`src/rtl/mac_pkg.sv`:
```
// Shared types and defaults for the approximate-MAC job sequencer.
// Holds the FSM state encoding and the datapath widths.
package mac_pkg;

    localparam int DW_DEFAULT    = 8;
    localparam int AW_DEFAULT    = 2 * DW_DEFAULT;
    localparam int LEN_W_DEFAULT = 8;

    localparam logic [3:0] TRUNC_EXACT = 4'b0000;

    typedef enum logic [1:0] {
        ST_IDLE = 2'd0,
        ST_RUN  = 2'd1,
        ST_DONE = 2'd2
    } state_e;

endpackage

```
`src/rtl/mac_job_sequencer_if.sv`:
```
// Job, operand, multiplier and result signals of the MAC job sequencer.
// The slave modport is the sequencer; the master modport is its environment.
interface mac_job_sequencer_if
    import mac_pkg::*;
#(
    parameter int DW    = DW_DEFAULT,
    parameter int AW    = AW_DEFAULT,
    parameter int LEN_W = LEN_W_DEFAULT
) ();

    logic             job_valid;
    logic             job_ready;
    logic [LEN_W-1:0] job_len;
    logic [3:0]       job_trunc;
    logic             abort;

    logic             in_valid;
    logic             in_ready;
    logic [DW-1:0]    in_a;
    logic [DW-1:0]    in_b;

    logic [DW-1:0]    mul_a;
    logic [DW-1:0]    mul_b;
    logic [3:0]       mul_trunc;
    logic [AW-1:0]    mul_prod;

    logic             res_valid;
    logic             res_ready;
    logic [AW-1:0]    res_data;
    logic             res_ovf;

    logic             busy;

    modport slave (
        input  job_valid, job_len, job_trunc, abort,
        input  in_valid, in_a, in_b,
        input  mul_prod,
        input  res_ready,
        output job_ready, in_ready,
        output mul_a, mul_b, mul_trunc,
        output res_valid, res_data, res_ovf,
        output busy
    );

    modport master (
        output job_valid, job_len, job_trunc, abort,
        output in_valid, in_a, in_b,
        output mul_prod,
        output res_ready,
        input  job_ready, in_ready,
        input  mul_a, mul_b, mul_trunc,
        input  res_valid, res_data, res_ovf,
        input  busy
    );

endinterface

```
`src/rtl/mac_acc_reg.sv`:
```
// Wrap-around accumulator with a sticky carry-out flag.
// A synchronous clear takes priority over an accumulate enable.
module mac_acc_reg
    import mac_pkg::*;
#(
    parameter int AW = AW_DEFAULT
) (
    input  logic          clk,
    input  logic          rst,
    input  logic          clr_i,
    input  logic          en_i,
    input  logic [AW-1:0] addend_i,
    output logic [AW-1:0] acc_o,
    output logic          ovf_o
);

    logic [AW-1:0] acc_q, acc_d;
    logic          ovf_q, ovf_d;
    logic [AW:0]   sum;

    // NOTE: every always_comb output gets a default first so no path leaves it unassigned (no latch).
    always_comb begin
        sum   = {1'b0, acc_q} + {1'b0, addend_i};
        acc_d = acc_q;
        ovf_d = ovf_q;
        if (clr_i) begin
            acc_d = '0;
            ovf_d = 1'b0;
        end else if (en_i) begin
            acc_d = sum[AW-1:0];
            ovf_d = ovf_q | sum[AW];
        end
    end

    // NOTE: state registers use non-blocking assignments so all flops update together at the edge.
    always_ff @(posedge clk or posedge rst) begin
        if (rst) begin
            acc_q <= '0;
            ovf_q <= 1'b0;
        end else begin
            acc_q <= acc_d;
            ovf_q <= ovf_d;
        end
    end

    assign acc_o = acc_q;
    assign ovf_o = ovf_q;

endmodule

```
`src/rtl/mac_job_sequencer.sv`:
```
// Sequences dot-product jobs: accepts a job, streams operand pairs through the
// external multiplier, accumulates the products and returns one result per job.
module mac_job_sequencer
    import mac_pkg::*;
#(
    parameter int DW    = DW_DEFAULT,
    parameter int AW    = AW_DEFAULT,
    parameter int LEN_W = LEN_W_DEFAULT
) (
    input  logic                clk,
    input  logic                rst,
    mac_job_sequencer_if.slave  bus
);

    state_e           state_q, state_d;
    logic [LEN_W-1:0] count_q, count_d;
    logic [3:0]       trunc_q, trunc_d;

    logic             job_fire;
    logic             pair_fire;
    logic             abort_act;
    logic             acc_clr;
    logic [AW-1:0]    acc;
    logic             acc_ovf;
    logic [DW-1:0]    op_a;
    logic [DW-1:0]    op_b;

    // Abort outranks both a pair accept and the result handshake.
    assign abort_act = bus.abort && (state_q != ST_IDLE);
    assign job_fire  = bus.job_valid && (state_q == ST_IDLE);
    assign pair_fire = bus.in_valid && (state_q == ST_RUN) && !bus.abort;
    assign acc_clr   = job_fire || abort_act;

    always_ff @(posedge clk or posedge rst) begin
        if (rst) begin
            state_q <= ST_IDLE;
        end else begin
            state_q <= state_d;
        end
    end

    always_comb begin
        state_d = state_q;
        unique case (state_q)
            ST_IDLE: begin
                if (job_fire) begin
                    state_d = (bus.job_len == '0) ? ST_DONE : ST_RUN;
                end
            end
            ST_RUN: begin
                if (abort_act) begin
                    state_d = ST_IDLE;
                end else if (pair_fire && (count_q == LEN_W'(1))) begin
                    state_d = ST_DONE;
                end
            end
            ST_DONE: begin
                if (abort_act || bus.res_ready) begin
                    state_d = ST_IDLE;
                end
            end
            default: state_d = ST_IDLE;
        endcase
    end

    always_comb begin
        bus.job_ready = 1'b0;
        bus.in_ready  = 1'b0;
        bus.res_valid = 1'b0;
        bus.busy      = 1'b1;
        unique case (state_q)
            ST_IDLE: begin
                bus.job_ready = 1'b1;
                bus.busy      = 1'b0;
            end
            ST_RUN:  bus.in_ready  = 1'b1;
            ST_DONE: bus.res_valid = 1'b1;
            default: bus.busy      = 1'b1;
        endcase
    end

    // Remaining-pair counter and the truncation mode held for the whole job.
    always_comb begin
        count_d = count_q;
        trunc_d = trunc_q;
        if (job_fire) begin
            count_d = bus.job_len;
            trunc_d = bus.job_trunc;
        end else if (abort_act) begin
            count_d = '0;
        end else if (pair_fire) begin
            count_d = count_q - LEN_W'(1);
        end
    end

    always_ff @(posedge clk or posedge rst) begin
        if (rst) begin
            count_q <= '0;
            trunc_q <= TRUNC_EXACT;
        end else begin
            count_q <= count_d;
            trunc_q <= trunc_d;
        end
    end

    mac_acc_reg #(.AW(AW)) u_acc (
        .clk      (clk),
        .rst      (rst),
        .clr_i    (acc_clr),
        .en_i     (pair_fire),
        .addend_i (bus.mul_prod),
        .acc_o    (acc),
        .ovf_o    (acc_ovf)
    );

    assign op_a          = bus.in_a;
    assign op_b          = bus.in_b;
    assign bus.mul_a     = op_a;
    assign bus.mul_b     = op_b;
    assign bus.mul_trunc = trunc_q;
    assign bus.res_data  = acc;
    assign bus.res_ovf   = acc_ovf;

endmodule

```
`src/flat_wrapper.sv`:
```
// flat-port wrapper written by rule: the top's interface ports become plain ports
module mac_job_sequencer_flat import mac_pkg::*;
#(
    parameter int DW    = DW_DEFAULT,
    parameter int AW    = AW_DEFAULT,
    parameter int LEN_W = LEN_W_DEFAULT
)
  (clk, rst, bus_job_valid, bus_job_len, bus_job_trunc, bus_abort, bus_in_valid, bus_in_a, bus_in_b, bus_mul_prod, bus_res_ready, bus_job_ready, bus_in_ready, bus_mul_a, bus_mul_b, bus_mul_trunc, bus_res_valid, bus_res_data, bus_res_ovf, bus_busy);
  mac_job_sequencer_if #(.DW(DW), .AW(AW), .LEN_W(LEN_W)) bus_i ();
  input  logic clk;
  input  logic rst;
  input wire logic [$bits(bus_i.job_valid)-1:0] bus_job_valid;
  input wire logic [$bits(bus_i.job_len)-1:0] bus_job_len;
  input wire logic [$bits(bus_i.job_trunc)-1:0] bus_job_trunc;
  input wire logic [$bits(bus_i.abort)-1:0] bus_abort;
  input wire logic [$bits(bus_i.in_valid)-1:0] bus_in_valid;
  input wire logic [$bits(bus_i.in_a)-1:0] bus_in_a;
  input wire logic [$bits(bus_i.in_b)-1:0] bus_in_b;
  input wire logic [$bits(bus_i.mul_prod)-1:0] bus_mul_prod;
  input wire logic [$bits(bus_i.res_ready)-1:0] bus_res_ready;
  output wire logic [$bits(bus_i.job_ready)-1:0] bus_job_ready;
  output wire logic [$bits(bus_i.in_ready)-1:0] bus_in_ready;
  output wire logic [$bits(bus_i.mul_a)-1:0] bus_mul_a;
  output wire logic [$bits(bus_i.mul_b)-1:0] bus_mul_b;
  output wire logic [$bits(bus_i.mul_trunc)-1:0] bus_mul_trunc;
  output wire logic [$bits(bus_i.res_valid)-1:0] bus_res_valid;
  output wire logic [$bits(bus_i.res_data)-1:0] bus_res_data;
  output wire logic [$bits(bus_i.res_ovf)-1:0] bus_res_ovf;
  output wire logic [$bits(bus_i.busy)-1:0] bus_busy;
  assign bus_i.job_valid = bus_job_valid;
  assign bus_i.job_len = bus_job_len;
  assign bus_i.job_trunc = bus_job_trunc;
  assign bus_i.abort = bus_abort;
  assign bus_i.in_valid = bus_in_valid;
  assign bus_i.in_a = bus_in_a;
  assign bus_i.in_b = bus_in_b;
  assign bus_i.mul_prod = bus_mul_prod;
  assign bus_i.res_ready = bus_res_ready;
  assign bus_job_ready = bus_i.job_ready;
  assign bus_in_ready = bus_i.in_ready;
  assign bus_mul_a = bus_i.mul_a;
  assign bus_mul_b = bus_i.mul_b;
  assign bus_mul_trunc = bus_i.mul_trunc;
  assign bus_res_valid = bus_i.res_valid;
  assign bus_res_data = bus_i.res_data;
  assign bus_res_ovf = bus_i.res_ovf;
  assign bus_busy = bus_i.busy;
  mac_job_sequencer #(.DW(DW), .AW(AW), .LEN_W(LEN_W)) u_core (.clk(clk), .rst(rst), .bus(bus_i));
endmodule
```
`config.mk`:
```
export PLATFORM = asap7
export DESIGN_NAME = mac_job_sequencer_flat
export DESIGN_NICKNAME = d
export VERILOG_FILES = /design/src/rtl/mac_pkg.sv /design/src/rtl/mac_job_sequencer_if.sv /design/src/rtl/mac_acc_reg.sv /design/src/rtl/mac_job_sequencer.sv /design/src/flat_wrapper.sv
export SDC_FILE = /design/constraint.sdc
export NUM_CORES = 1
export LEC_CHECK = 0
export ABC_AREA = 1
export BUFFER_PORTS_ARGS = -buffer_cell BUFx2_ASAP7_75t_R
export CORE_AREA = 2.5 2.5 12.1 12.3
export CORNER = TC
export CTS_CLUSTER_DIAMETER = 20
export DETAILED_ROUTE_END_ITERATION = 7
export DIE_AREA = 0 0 14.6 14.8
export PLACE_DENSITY = 0.8
export SLEW_MARGIN = 40
export SYNTH_ARGS = -nofsm -noshare
export SYNTH_HDL_FRONTEND = slang
export SYNTH_SLANG_ARGS = --single-unit
```
`constraint.sdc`:
```
# times in ps, capacitances in fF
create_clock -name clk -period 240 [get_ports clk]
set_input_delay 12 -clock clk [delete_from_list [all_inputs] [get_ports clk]]
set_output_delay 12 -clock clk [all_outputs]
set_load 1 [all_outputs]
```
==> reports/metrics.csv, run 1 <==
stage;metric;value;unit
clock_tree;htreeDepth;2;
cells_and_area;fill_cells;450;
power_and_ir_drop;ir_drop;5200;uV
synth;yosysMostFrequentCell;INVx1;
clock_tree;cts_made_buffers;5;
synth;synth_commonest_cells;63 x INVx1, 44 x NAND2x1, 40 x NOR2x1;
synth;async_flop_share;100;%
timing;fmax;3670;MHz
outcome;failed_checks;setup timing;
worst_setup_path;r2r_end;u_core.u_acc.acc_o[8];
cells_and_area;fin_cells;630;
power_and_ir_drop;p_total;1320;uW
detailed_routing;firstDrtPassIters;4;
clock_tree;clock_latency;53;ps
min_path;hold_class;input port to async pin;
worst_setup_path;crit_path_end_kind;register;
outcome;status;finished with violations;
worst_setup_path;slowest_stage;DFFASRHQNx1;
grt;grt_pass1_vias;3573;
worst_setup_path;cp_max_fo;2;
synth;yosysTopAreaCell;DFFASRHQNx1;
clock_tree;cts_tree;done;
detailed_routing;drc;0;
detailed_routing;ant_nets;0;
detailed_routing;wl_m4;127;um
grt;grt_pass1_wl;1.68;mm
synth;synth_area_per_cell;0.117;um^2
synth;yosysSeqAreaShare;26.2;%
grt;overflow;0;
detailed_routing;viasPerCell;5.92;
cells_and_area;area_delta_synth_final;36.0;%
placed_design;place_hpwl;874;um
cells_and_area;antennaDiodeCount;0;
detailed_routing;wl_m2;365;um
worst_setup_path;crit_family;simple AND/OR/NAND/NOR gates;
clock_tree;cts.sinks;31;
cells_and_area;drive_gt1_share;45.5;%
synth;synthFlopType;DFFASRHQNx1;
power_and_ir_drop;p_leak;0.0534;uW
timing;final_hold_viol_count;0;
timing;setup_violations;19;
detailed_routing;drt_iter0_drc;16;
floorplan;boundaryPins;91;
worst_setup_path;r2r_cells;11;
clock_tree;root_buffer;BUFx2;
timing;slew_viol_final;0;
grt;m3_usage;12.0;%
grt;grtUsagem4;3.28;%
worst_setup_path;crit_buf_inv;3;
synth;synth.area.top_cells;DFFASRHQNx1 26%, OAI21x1 10%, NAND2x1 8.6%;
floorplan;fp.dieW;14.6;um
worst_setup_path;cp_data_arrival_time;308;ps
job;drv_cap;0;
grt;grt_max_degree;20;
detailed_routing;wl_m3;527;um
synth;synth_seq_cells;31;
timing;tightest_slew;138;ps
floorplan;die-height;14.8;um
power_and_ir_drop;power.density;21600;mW/mm^2
detailed_routing;num_vias;3730;
synth;synthCells;384;
worst_setup_path;reg2reg_slack;-32;ps
synth;ys_warn_count;1;
timing;finalSetupTns;-301;ps
detailed_routing;wirelength;1.07;mm
placed_design;place.gp.congestion;0.549;
worst_setup_path;crit_chain;INVx2, NAND2x2, FAx1, INVx1, NOR3x1, NOR2x2, NOR2x2, INVx2, NAND2x1, OAI21x1, OAI21x1;
clock_tree;clk_pin_slew;34;ps
floorplan;die_area;216;um^2
cells_and_area;nNetsFinal;610;
timing;finalClockSkew;5.61;ps
clock_tree;clockBufferDepth;2;
synth;netlist_area;44.9;um^2
timing;finalCriticalPeriod;272;ps
timing;period_share;113;%
worst_setup_path;crit_type;register to register;
worst_setup_path;cp.required;275;ps
timing;slew_headroom;57.0;%
placed_design;port_buffers;58;
grt;use_m2;11.7;%
grt;grt_usage;5.89;%
worst_setup_path;cpPeakStageDelay;65;ps
floorplan;initial_core_util;49.8;%
synth;ys_types;40;
floorplan;core;90.3;um^2
timing;fin_ws;-32.2;ps
floorplan;num_rows;35;
detailed_routing;wl_per_cell;1.69;um
synth;yosysTopAreaCellShare;26.2;%
worst_setup_path;cp-start-kind;register;
placed_design;placed_cells;589;
grt;gr-max-usage-layer;M3;
worst_setup_path;r2r_start;u_core.u_acc.acc_o[0];
timing;rsz0062_at_grt;true;
## metal layers
layer,share of wire [%],vias to the layer above
M1,-,1501
M2,34,1974
M3,49,192
M4,12,57
M5,4.0,6
M6,0,0
M7,0,-
## registers in the layout, summed over array words and instances, names as in the netlist
signal	cells
u_core.state_q	2
u_core.u_acc.ovf_o	1
u_core.bus.mul_trunc	4
u_core.u_acc.acc_o	16
u_core.count_q	8
## what timing repair did
item	CTS	global route
endpoints found under the hold margin	25	2
hold buffers	21	2
setup buffers	5	5
pin swaps	15	8
resized for setup	8	15
endpoints found under the setup margin	23	25
## worst register-to-register path, delay by kind of cell (launching register included)
kind	cells	stage delay [ps]
AND/OR/NAND/NOR	5	92
buffers and inverters	3	51
adder cells (fa/ha/maj)	1	22
flip-flops	1	65
AO/OA/AOI/OAI	2	25
## per-stage QoR
step	util [%]	setup slack, ps	area, um^2	hold WS (ps)
after detailed placement	63.1	-20.3	57.0	24.0
after global placement	63.1	-14.4	57.0	24.0
after floorplan	-	-23.6	46.5	19.0
after global routing	67.7	-46.0	61.1	1.39
final	67.7	-32.2	61.1	2.74
after CTS	66.4	-20.3	60.0	0.730
## cells by family (layout without fill, tap and decap cells)
family | Yosys count | after routing | share of synthesized area [%]
xor+xnor | 20 | 20 | 7.17
other cells | 1 | 31 | 0.0973
simple gates | 138 | 138 | 29.6
flops | 31 | 31 | 26.2
buf+inv | 102 | 248 | 12.8
fa+ha+maj | 2 | 2 | 0.746
compound gates | 90 | 90 | 23.5
## cell type report
| type | instances | area (um^2) | area share (%) |
|---|---|---|---|
| flip-flops and latches | 31 | 11.8 | 19.2 |
| tie cells | 31 | 1.36 | 2.22 |
| well taps | 70 | 2.04 | 3.34 |
| inverters | 81 | 3.97 | 6.49 |
| repair buffers | 159 | 13.2 | 21.7 |
| clock inverters | 1 | 0.0729 | 0.119 |
| clock buffers | 7 | 0.744 | 1.22 |
| multi-input cells | 250 | 27.9 | 45.7 |
## worst max path at each step
stage	start	to	slack, ps	cells after the start
5_1_grt	u_core.u_acc.acc_o[0]	u_core.u_acc.acc_o[8]	-46	11
6_report	u_core.u_acc.acc_o[0]	u_core.u_acc.acc_o[8]	-32	11
4_1_cts	u_core.u_acc.acc_o[0]	u_core.u_acc.acc_o[8]	-20	11
3_3_place_gp	u_core.u_acc.acc_o[0]	u_core.u_acc.acc_o[8]	-14	11
2_1_floorplan	u_core.state_q[0]	u_core.u_acc.ovf_o	-24	8
3_5_place_dp	u_core.u_acc.acc_o[3]	u_core.u_acc.acc_o[13]	-20	8
## cell usage in the layout, fill, tap and decap left out, types with 16 or more instances in the layout
cell	netlist	layout
AND2x2	17	17
INVx1	63	60
INVx2	15	16
AOI21x1	18	18
NOR2x1	40	37
DFFASRHQNx1	31	31
BUFx2	17	85
TIEHIx1	1	31
OAI21x1	39	39
BUFx3	0	70
NAND2x1	44	42
## report_power, final
part / leakage [uW] / total (uW) / switching [uW] / internal, uW
clock network: 0.000964 / 112 / 57.4 / 54.1
logic: 0.0476 / 948 / 488 / 460
registers: 0.00481 / 262 / 52.9 / 209
No activity file was read; power rests on OpenSTA's default activity.
==> run 2: changes to the inputs <==
Settings changed: CORE_AREA 2.5 2.5 12.1 12.3 to 2.5 2.5 12.3 12.5, DIE_AREA 0 0 14.6 14.8 to 0 0 14.8 15, PLACE_DENSITY 0.8 to 0.79, SYNTH_HIERARCHICAL from default to 1, SYNTH_MINIMUM_KEEP_SIZE from default to 0.
==> reports/metrics.csv, run 2 <==
stage;metric;value;unit;change
cells_and_area;area_delta_synth_final;33.0;%;
placed_design;place.gp.congestion;0.574;;+4.5%
placed_design;dpl_worst_slack;-30.5;ps;-10.2 ps
worst_setup_path;cp.required;277;ps;+2 ps
floorplan;die_area;222;um^2;+2.7%
detailed_routing;wl_per_cell;1.75;um;+3.5%
worst_setup_path;cp_max_fo;4;;+2
worst_setup_path;reg2reg_slack;-30;ps;+2 ps
floorplan;core;94.5;um^2;+4.6%
outcome;failed_checks;setup timing;;
timing;fmax;3700;MHz;+0.75%
floorplan;num_rows;36;;+2.9%
worst_setup_path;crit_path_end_kind;register;;
grt;grt_max_degree;18;;-10%
power_and_ir_drop;p_sw;626;uW;+4.6%
power_and_ir_drop;intPower;684;uW;-5.3%
grt;grt_pass1_vias;3700;;+3.6%
power_and_ir_drop;p_leak;0.0516;uW;-3.3%
detailed_routing;wirelength;1.09;mm;+2.6%
worst_setup_path;cp-start-kind;register;;
timing;tightest_slew;164;ps;+26.5 ps
power_and_ir_drop;power_frac_comb;71.9;%;+0.2 points
worst_setup_path;cp_data_arrival_time;308;ps;about the same
timing;slew_headroom;48.7;%;-8.3 points
power_and_ir_drop;power.density;21200;mW/mm^2;-1.9%
grt;overflow;0;;unchanged
floorplan;fp.dieW;14.8;um;+1.4%
worst_setup_path;critPathLaunch;u_core/u_acc/acc_o[0];;
min_path;hold_class;input port to async pin;;
timing;finalSetupTns;-277;ps;+24.0 ps
synth;yosysSeqAreaShare;25.3;%;-0.85 points
cells_and_area;layout_common_cells;87 x BUFx2, 52 x BUFx3, 51 x NAND2x1;;
detailed_routing;firstDrtPassIters;4;;unchanged
worst_setup_path;crit_chain;NOR2x1, FAx1, INVx1, NAND3x1, AOI21x1, AOI21x1, OAI21x1, AND2x2, OAI21x1;;
placed_design;place_hpwl;886;um;+1.3%
timing;finalClockSkew;5.70;ps;+0.0889 ps
synth;yosysMostFrequentCell;NOR2x1;;
detailed_routing;drt_iter0_drc;63;;+47
synth;synth_commonest_cells;54 x NOR2x1, 52 x NAND2x1, 49 x INVx1;;
cells_and_area;antennaDiodeCount;0;;unchanged
cells_and_area;largest_reg_flops;16;;unchanged
clock_tree;cts_made_buffers;5;;unchanged
timing;slew_viol_final;0;;unchanged
grt;grt_pass1_wl;1.74;mm;+3.7%
clock_tree;clk_pin_slew;36;ps;+2 ps
timing;rsz0062_at_grt;true;;
timing;finalCriticalPeriod;270;ps;-2.04 ps
worst_setup_path;r2r_start;u_core/u_acc/acc_o[0];;
grt;grt_usage;5.97;%;+0.071 points
synth;ys_types;35;;-13%
detailed_routing;num_vias;3720;;-0.27%
job;drv_cap;0;;unchanged
detailed_routing;drc;0;;unchanged
clock_tree;htreeDepth;2;;unchanged
cells_and_area;nNetsFinal;603;;-1.1%
worst_setup_path;crit_type;register to register;;
worst_setup_path;r2r_end;u_core/u_acc/acc_o[14];;
synth;synth.area.top_cells;DFFASRHQNx1 25%, NOR2x1 10%, NAND2x1 9.8%;;
floorplan;initial_core_util;49.2;%;-0.58 points
power_and_ir_drop;switching_share;47.8;%;+2.5 points
detailed_routing;ant_nets;0;;unchanged
power_and_ir_drop;p_clk_share;8.0;%;-0.4 points
synth;netlist_area;46.5;um^2;+3.4%
worst_setup_path;r2r_cells;9;;-2
worst_setup_path;cpPeakStageDelay;67;ps;+2 ps
synth;synth_area_per_cell;0.118;um^2;+1.0%
outcome;status;finished with violations;;
synth;yosysTopAreaCellShare;25.3;%;-0.85 points
clock_tree;root_buffer;BUFx2;;
clock_tree;cts_tree;done;;
cells_and_area;post-route-cell-area;61.8;um^2;+1.1%
timing;final_hold_viol_count;0;;unchanged
timing;whs;1.23;ps;-1.51 ps
floorplan;die-height;15;um;+1.4%
clock_tree;clock_latency;54;ps;about the same
placed_design;placed_area;56.6;um^2;-0.72%
placed_design;port_buffers;58;;unchanged
synth;yosysTopAreaCell;DFFASRHQNx1;;
detailed_routing;viasPerCell;5.95;;+0.53%
power_and_ir_drop;ir_drop;5970;uV;+15%
timing;fin_ws;-30.2;ps;+2.04 ps
synth;synth_seq_cells;31;;unchanged
clock_tree;cts.sinks;31;;unchanged
cells_and_area;layout_commonest_cell;BUFx2;;
clock_tree;clockBufferDepth;2;;unchanged
floorplan;boundaryPins;91;;unchanged
synth;synthFlopType;DFFASRHQNx1;;
timing;setup_violations;22;;+3
power_and_ir_drop;pwr-share-seq;20.1;%;+0.3 points
timing;period_share;113;%;-0.85 points
cells_and_area;drive_gt1_share;43.0;%;-2.5 points
worst_setup_path;slowest_stage;DFFASRHQNx1;;
synth;synthCells;393;;+2.3%
synth;async_flop_share;100;%;unchanged
synth;ys_warn_count;34;;+33
run 2: cell types whose count changed in the layout (fill, tap and decap cells not counted), sizes merged, moves of 3 or more:
cell / previous run / this run
AOI21: 18 / 34
BUF: 166 / 151
INV: 82 / 67
NAND3: 1 / 4
NOR2: 43 / 57
OAI22: 2 / 5
OR2: 1 / 4
OR3: 5 / 0
run 2: per-layer routing:
layer	vias to the layer above	part of all wire (%)	track usage, %	wire, um
M3	160	51	12.5	557
M6	0	0	0.0836	0
M4	64	11	3.33	125
M5	6	5.0	1.93	55
M7	-	0	0	0
M2	1987	32	11.1	353
M1	1503	-	-	-
run 2: worst max-delay path, delay by kind of cell, from the launching register on:
family          cells  cell delay, ps
flops               1              67
fa+ha+maj           1              23
buf+inv             1              20
compound gates      4              78
simple gates        3              66
run 2: final cells by class:
type,instances,area [um^2]
Sequential cell,31,11.8
Multi-Input combinational cell,273,30.3
Timing Repair Buffer,144,12.2
Inverter,66,3.38
Clock buffer,7,0.642
Tap cell,72,2.10
Fill cell,514,32.7
Clock inverter,1,0.0875
Tie cell,31,1.36
run 2: how the worst max path moves through the flow:
stage	to	slack, ps	depth (start not counted)
floorplan	u_core/u_acc/acc_o[14]	-40	9
global route	u_core/u_acc/acc_o[14]	-40	9
CTS	u_core/u_acc/acc_o[14]	-29	9
finish	u_core/u_acc/acc_o[14]	-30	9
detailed placement	u_core/u_acc/acc_o[14]	-30	9
global placement	u_core/u_acc/acc_o[14]	-27	9
run 2: power groups by stage:
| stage | Combinational [uW] | Clock (uW) | Sequential, uW |
|---|---|---|---|
| after floorplan | 641 | 0 | 262 |
| after global placement | 835 | 0 | 268 |
| after detailed placement | 844 | 0 | 270 |
| after CTS | 908 | 105 | 264 |
| after global routing | 991 | 110 | 268 |
| final | 942 | 104 | 264 |
run 2: repair_timing:
action                     CTS  global route
cloned                       1             0
setup buffers                9             8
hold buffers                23             1
pin swaps                   23             8
hold endpoints to repair    46             1
setup endpoints to repair   26            29
gates resized for setup     19             8
run 2: cells by family (layout without fill, tap and decap cells):
family / count (synthesis) / count (layout) / share of synthesized area [%]
buffers and inverters: 88 / 218 / 11.0
AND/OR/NAND/NOR: 148 / 149 / 30.1
adder cells (fa/ha/maj): 1 / 1 / 0.439
XOR/XNOR: 21 / 21 / 7.31
flip-flops: 31 / 31 / 25.3
AO/OA/AOI/OAI: 102 / 102 / 25.7
other: 2 / 31 / 0.188
run 2: through the flow:
step	instances	power (uW)	utilization, %
2_1_floorplan	422	903	-
3_3_place_gp	576	1100	59.9
3_5_place_dp	576	1110	59.9
4_1_cts	617	1280	64.3
5_1_grt	625	1370	65.4
6_report	625	1310	65.4
==> run 3: changes to the inputs <==
Settings changed: GPL_ROUTABILITY_DRIVEN from default to 0, PLACE_DENSITY 0.79 to 0.83.
==> reports/metrics.csv, run 3 (synthesis results as in run 2) <==
stage;metric;value;unit;change
clock_tree;cts_tree;done;;
power_and_ir_drop;ir_drop;6380;uV;+6.9%
floorplan;core;94.5;um^2;unchanged
timing;finalClockSkew;4.68;ps;-1.02 ps
detailed_routing;num_vias;3774;;+1.5%
detailed_routing;drc;0;;unchanged
floorplan;die_area;222;um^2;unchanged
cells_and_area;antennaDiodeCount;0;;unchanged
clock_tree;cts_made_buffers;5;;unchanged
timing;finalSetupTns;-301;ps;-24.6 ps
clock_tree;htreeDepth;2;;unchanged
worst_setup_path;crit_path_end_kind;register;;
worst_setup_path;cp-start-kind;register;;
placed_design;port_buffers;58;;unchanged
min_path;hold_class;input port to register;;
worst_setup_path;cp_max_fo;4;;unchanged
grt;grt_pass1_wl;1.73;mm;-0.97%
timing;slew_viol_final;0;;unchanged
power_and_ir_drop;p_leak;0.0531;uW;+2.9%
grt;grt_max_degree;18;;unchanged
floorplan;fp.dieW;14.8;um;unchanged
clock_tree;clock_latency;52;ps;about the same
grt;overflow;0;;unchanged
placed_design;place_hpwl;904;um;+2.0%
cells_and_area;nNetsFinal;610;;+1.2%
detailed_routing;viasPerCell;5.97;;+0.33%
outcome;status;finished with violations;;
clock_tree;clk_pin_slew;32;ps;-4 ps
detailed_routing;firstDrtPassIters;4;;unchanged
floorplan;die-height;15;um;unchanged
worst_setup_path;cp_data_arrival_time;325;ps;+18 ps
outcome;failed_checks;setup timing;;
worst_setup_path;cpPeakStageDelay;67;ps;about the same
cells_and_area;final_util;66.5;%;+1.1 points
timing;period_share;115;%;+2.3 points
floorplan;boundaryPins;91;;unchanged
timing;tightest_slew;161;ps;-3.11 ps
timing;finalCriticalPeriod;276;ps;+5.58 ps
detailed_routing;wl_per_cell;1.73;um;-1.3%
timing;fin_ws;-35.8;ps;-5.58 ps
detailed_routing;drt_iter0_drc;52;;-17%
job;drv_cap;0;;unchanged
worst_setup_path;slowest_stage;DFFASRHQNx1;;
clock_tree;root_buffer;BUFx2;;
timing;fmax;3630;MHz;-2.0%
clock_tree;clockBufferDepth;2;;unchanged
power_and_ir_drop;power.density;21500;mW/mm^2;+1.2%
clock_tree;cts.sinks;31;;unchanged
timing;slew_headroom;49.7;%;+0.97 points
detailed_routing;wirelength;1.09;mm;-0.18%
grt;grt_usage;5.97;%;about the same
worst_setup_path;cp.required;289;ps;+12 ps
worst_setup_path;crit_type;register to register;;
floorplan;initial_core_util;49.2;%;unchanged
cells_and_area;layout_common_cells;84 x BUFx2, 59 x BUFx3, 51 x NAND2x1;;
grt;grt_pass1_vias;3608;;-2.5%
worst_setup_path;crit_chain;NOR2x1, FAx1, INVx1, NAND3x1, AOI21x1, BUFx3, AOI21x1, NOR2x1, OAI21x1, OAI21x1;;
cells_and_area;largest_reg_flops;16;;unchanged
timing;rsz0062_at_grt;true;;
timing;final_hold_viol_count;0;;unchanged
cells_and_area;layout_commonest_cell;BUFx2;;
timing;setup_violations;22;;unchanged
cells_and_area;drive_gt1_share;43.8;%;+0.71 points
floorplan;num_rows;36;;unchanged
detailed_routing;ant_nets;0;;unchanged
placed_design;dpl_worst_slack;-34.1;ps;-3.63 ps
cells_and_area;area_delta_synth_final;35.2;%;
## run 3: cell types whose count changed in the layout (fill, tap and decap cells not counted), sizes merged
cell	previous run	this run
BUF	151	158
## run 3: what timing repair did
| item | CTS | global route |
|---|---|---|
| hold endpoints to repair | 46 | 5 |
| gates cloned | 1 | 0 |
| hold buffers | 22 | 1 |
| setup endpoints to repair | 26 | 30 |
| setup buffers | 11 | 5 |
| resized for setup | 18 | 14 |
| pin swaps | 23 | 16 |
## run 3: worst paths after layout
kind                                            to  depth (start not counted)                   from  slack (ps)
setup reg to reg                u_core/u_acc/ovf_o                         10  u_core/u_acc/acc_o[0]         -36
hold reg to reg                 u_core/u_acc/ovf_o                          1     u_core/u_acc/ovf_o          60
min in group asynchronous  u_core/bus.mul_trunc[3]                          4                    rst          17
hold / removal                   u_core/count_q[3]                          4          bus_job_valid           2
max in group asynchronous    u_core/u_acc/acc_o[4]                          4                    rst         177
setup / recovery                u_core/u_acc/ovf_o                         10  u_core/u_acc/acc_o[0]         -36
## run 3: stage by stage
stage | instances | instance area [um^2] | hold WS, ps | total power [uW]
floorplan | 422 | 48.0 | 19.6 | 903
global placement | 586 | 57.5 | 24.0 | 1120
detailed placement | 586 | 57.5 | 24.0 | 1130
CTS | 628 | 62.0 | 0.215 | 1320
global route | 632 | 62.8 | 0.229 | 1410
finish | 632 | 62.8 | 2.05 | 1350
## run 3: report_power, final
| part | switching [uW] | total [uW] | internal [uW] |
|---|---|---|---|
| combinational | 520 | 975 | 456 |
| clock | 57.4 | 112 | 54.2 |
| sequential | 56.8 | 261 | 204 |
## run 3: metal layers
metal,up-vias,wire length (um),share of wire [%],GRT usage [%]
M1,1516,-,-,-
M7,-,0,0,0
M4,67,123,11,3.18
M5,6,52,4.8,1.84
M6,0,1,0.092,0.0836
M3,163,569,52,12.8
M2,2022,344,32,11.0
## run 3: cell type report
class                   instances  area [um^2]
fillers                       458         31.7
multi-input cells             273         30.5
repair buffers                151         12.9
flip-flops and latches         31         11.8
inverters                      66         3.38
well taps                      72         2.10
tie cells                      31         1.36
clock buffers                   7        0.744
clock inverters                 1       0.0729
## run 3: critical path: cells and delay by family, from the launching register on
kind                     cells  cell delay, ps
AND/OR/NAND/NOR              3              63
AO/OA/AOI/OAI                4              73
flip-flops                   1              67
adder cells (fa/ha/maj)      1              24
buffers and inverters        2              45
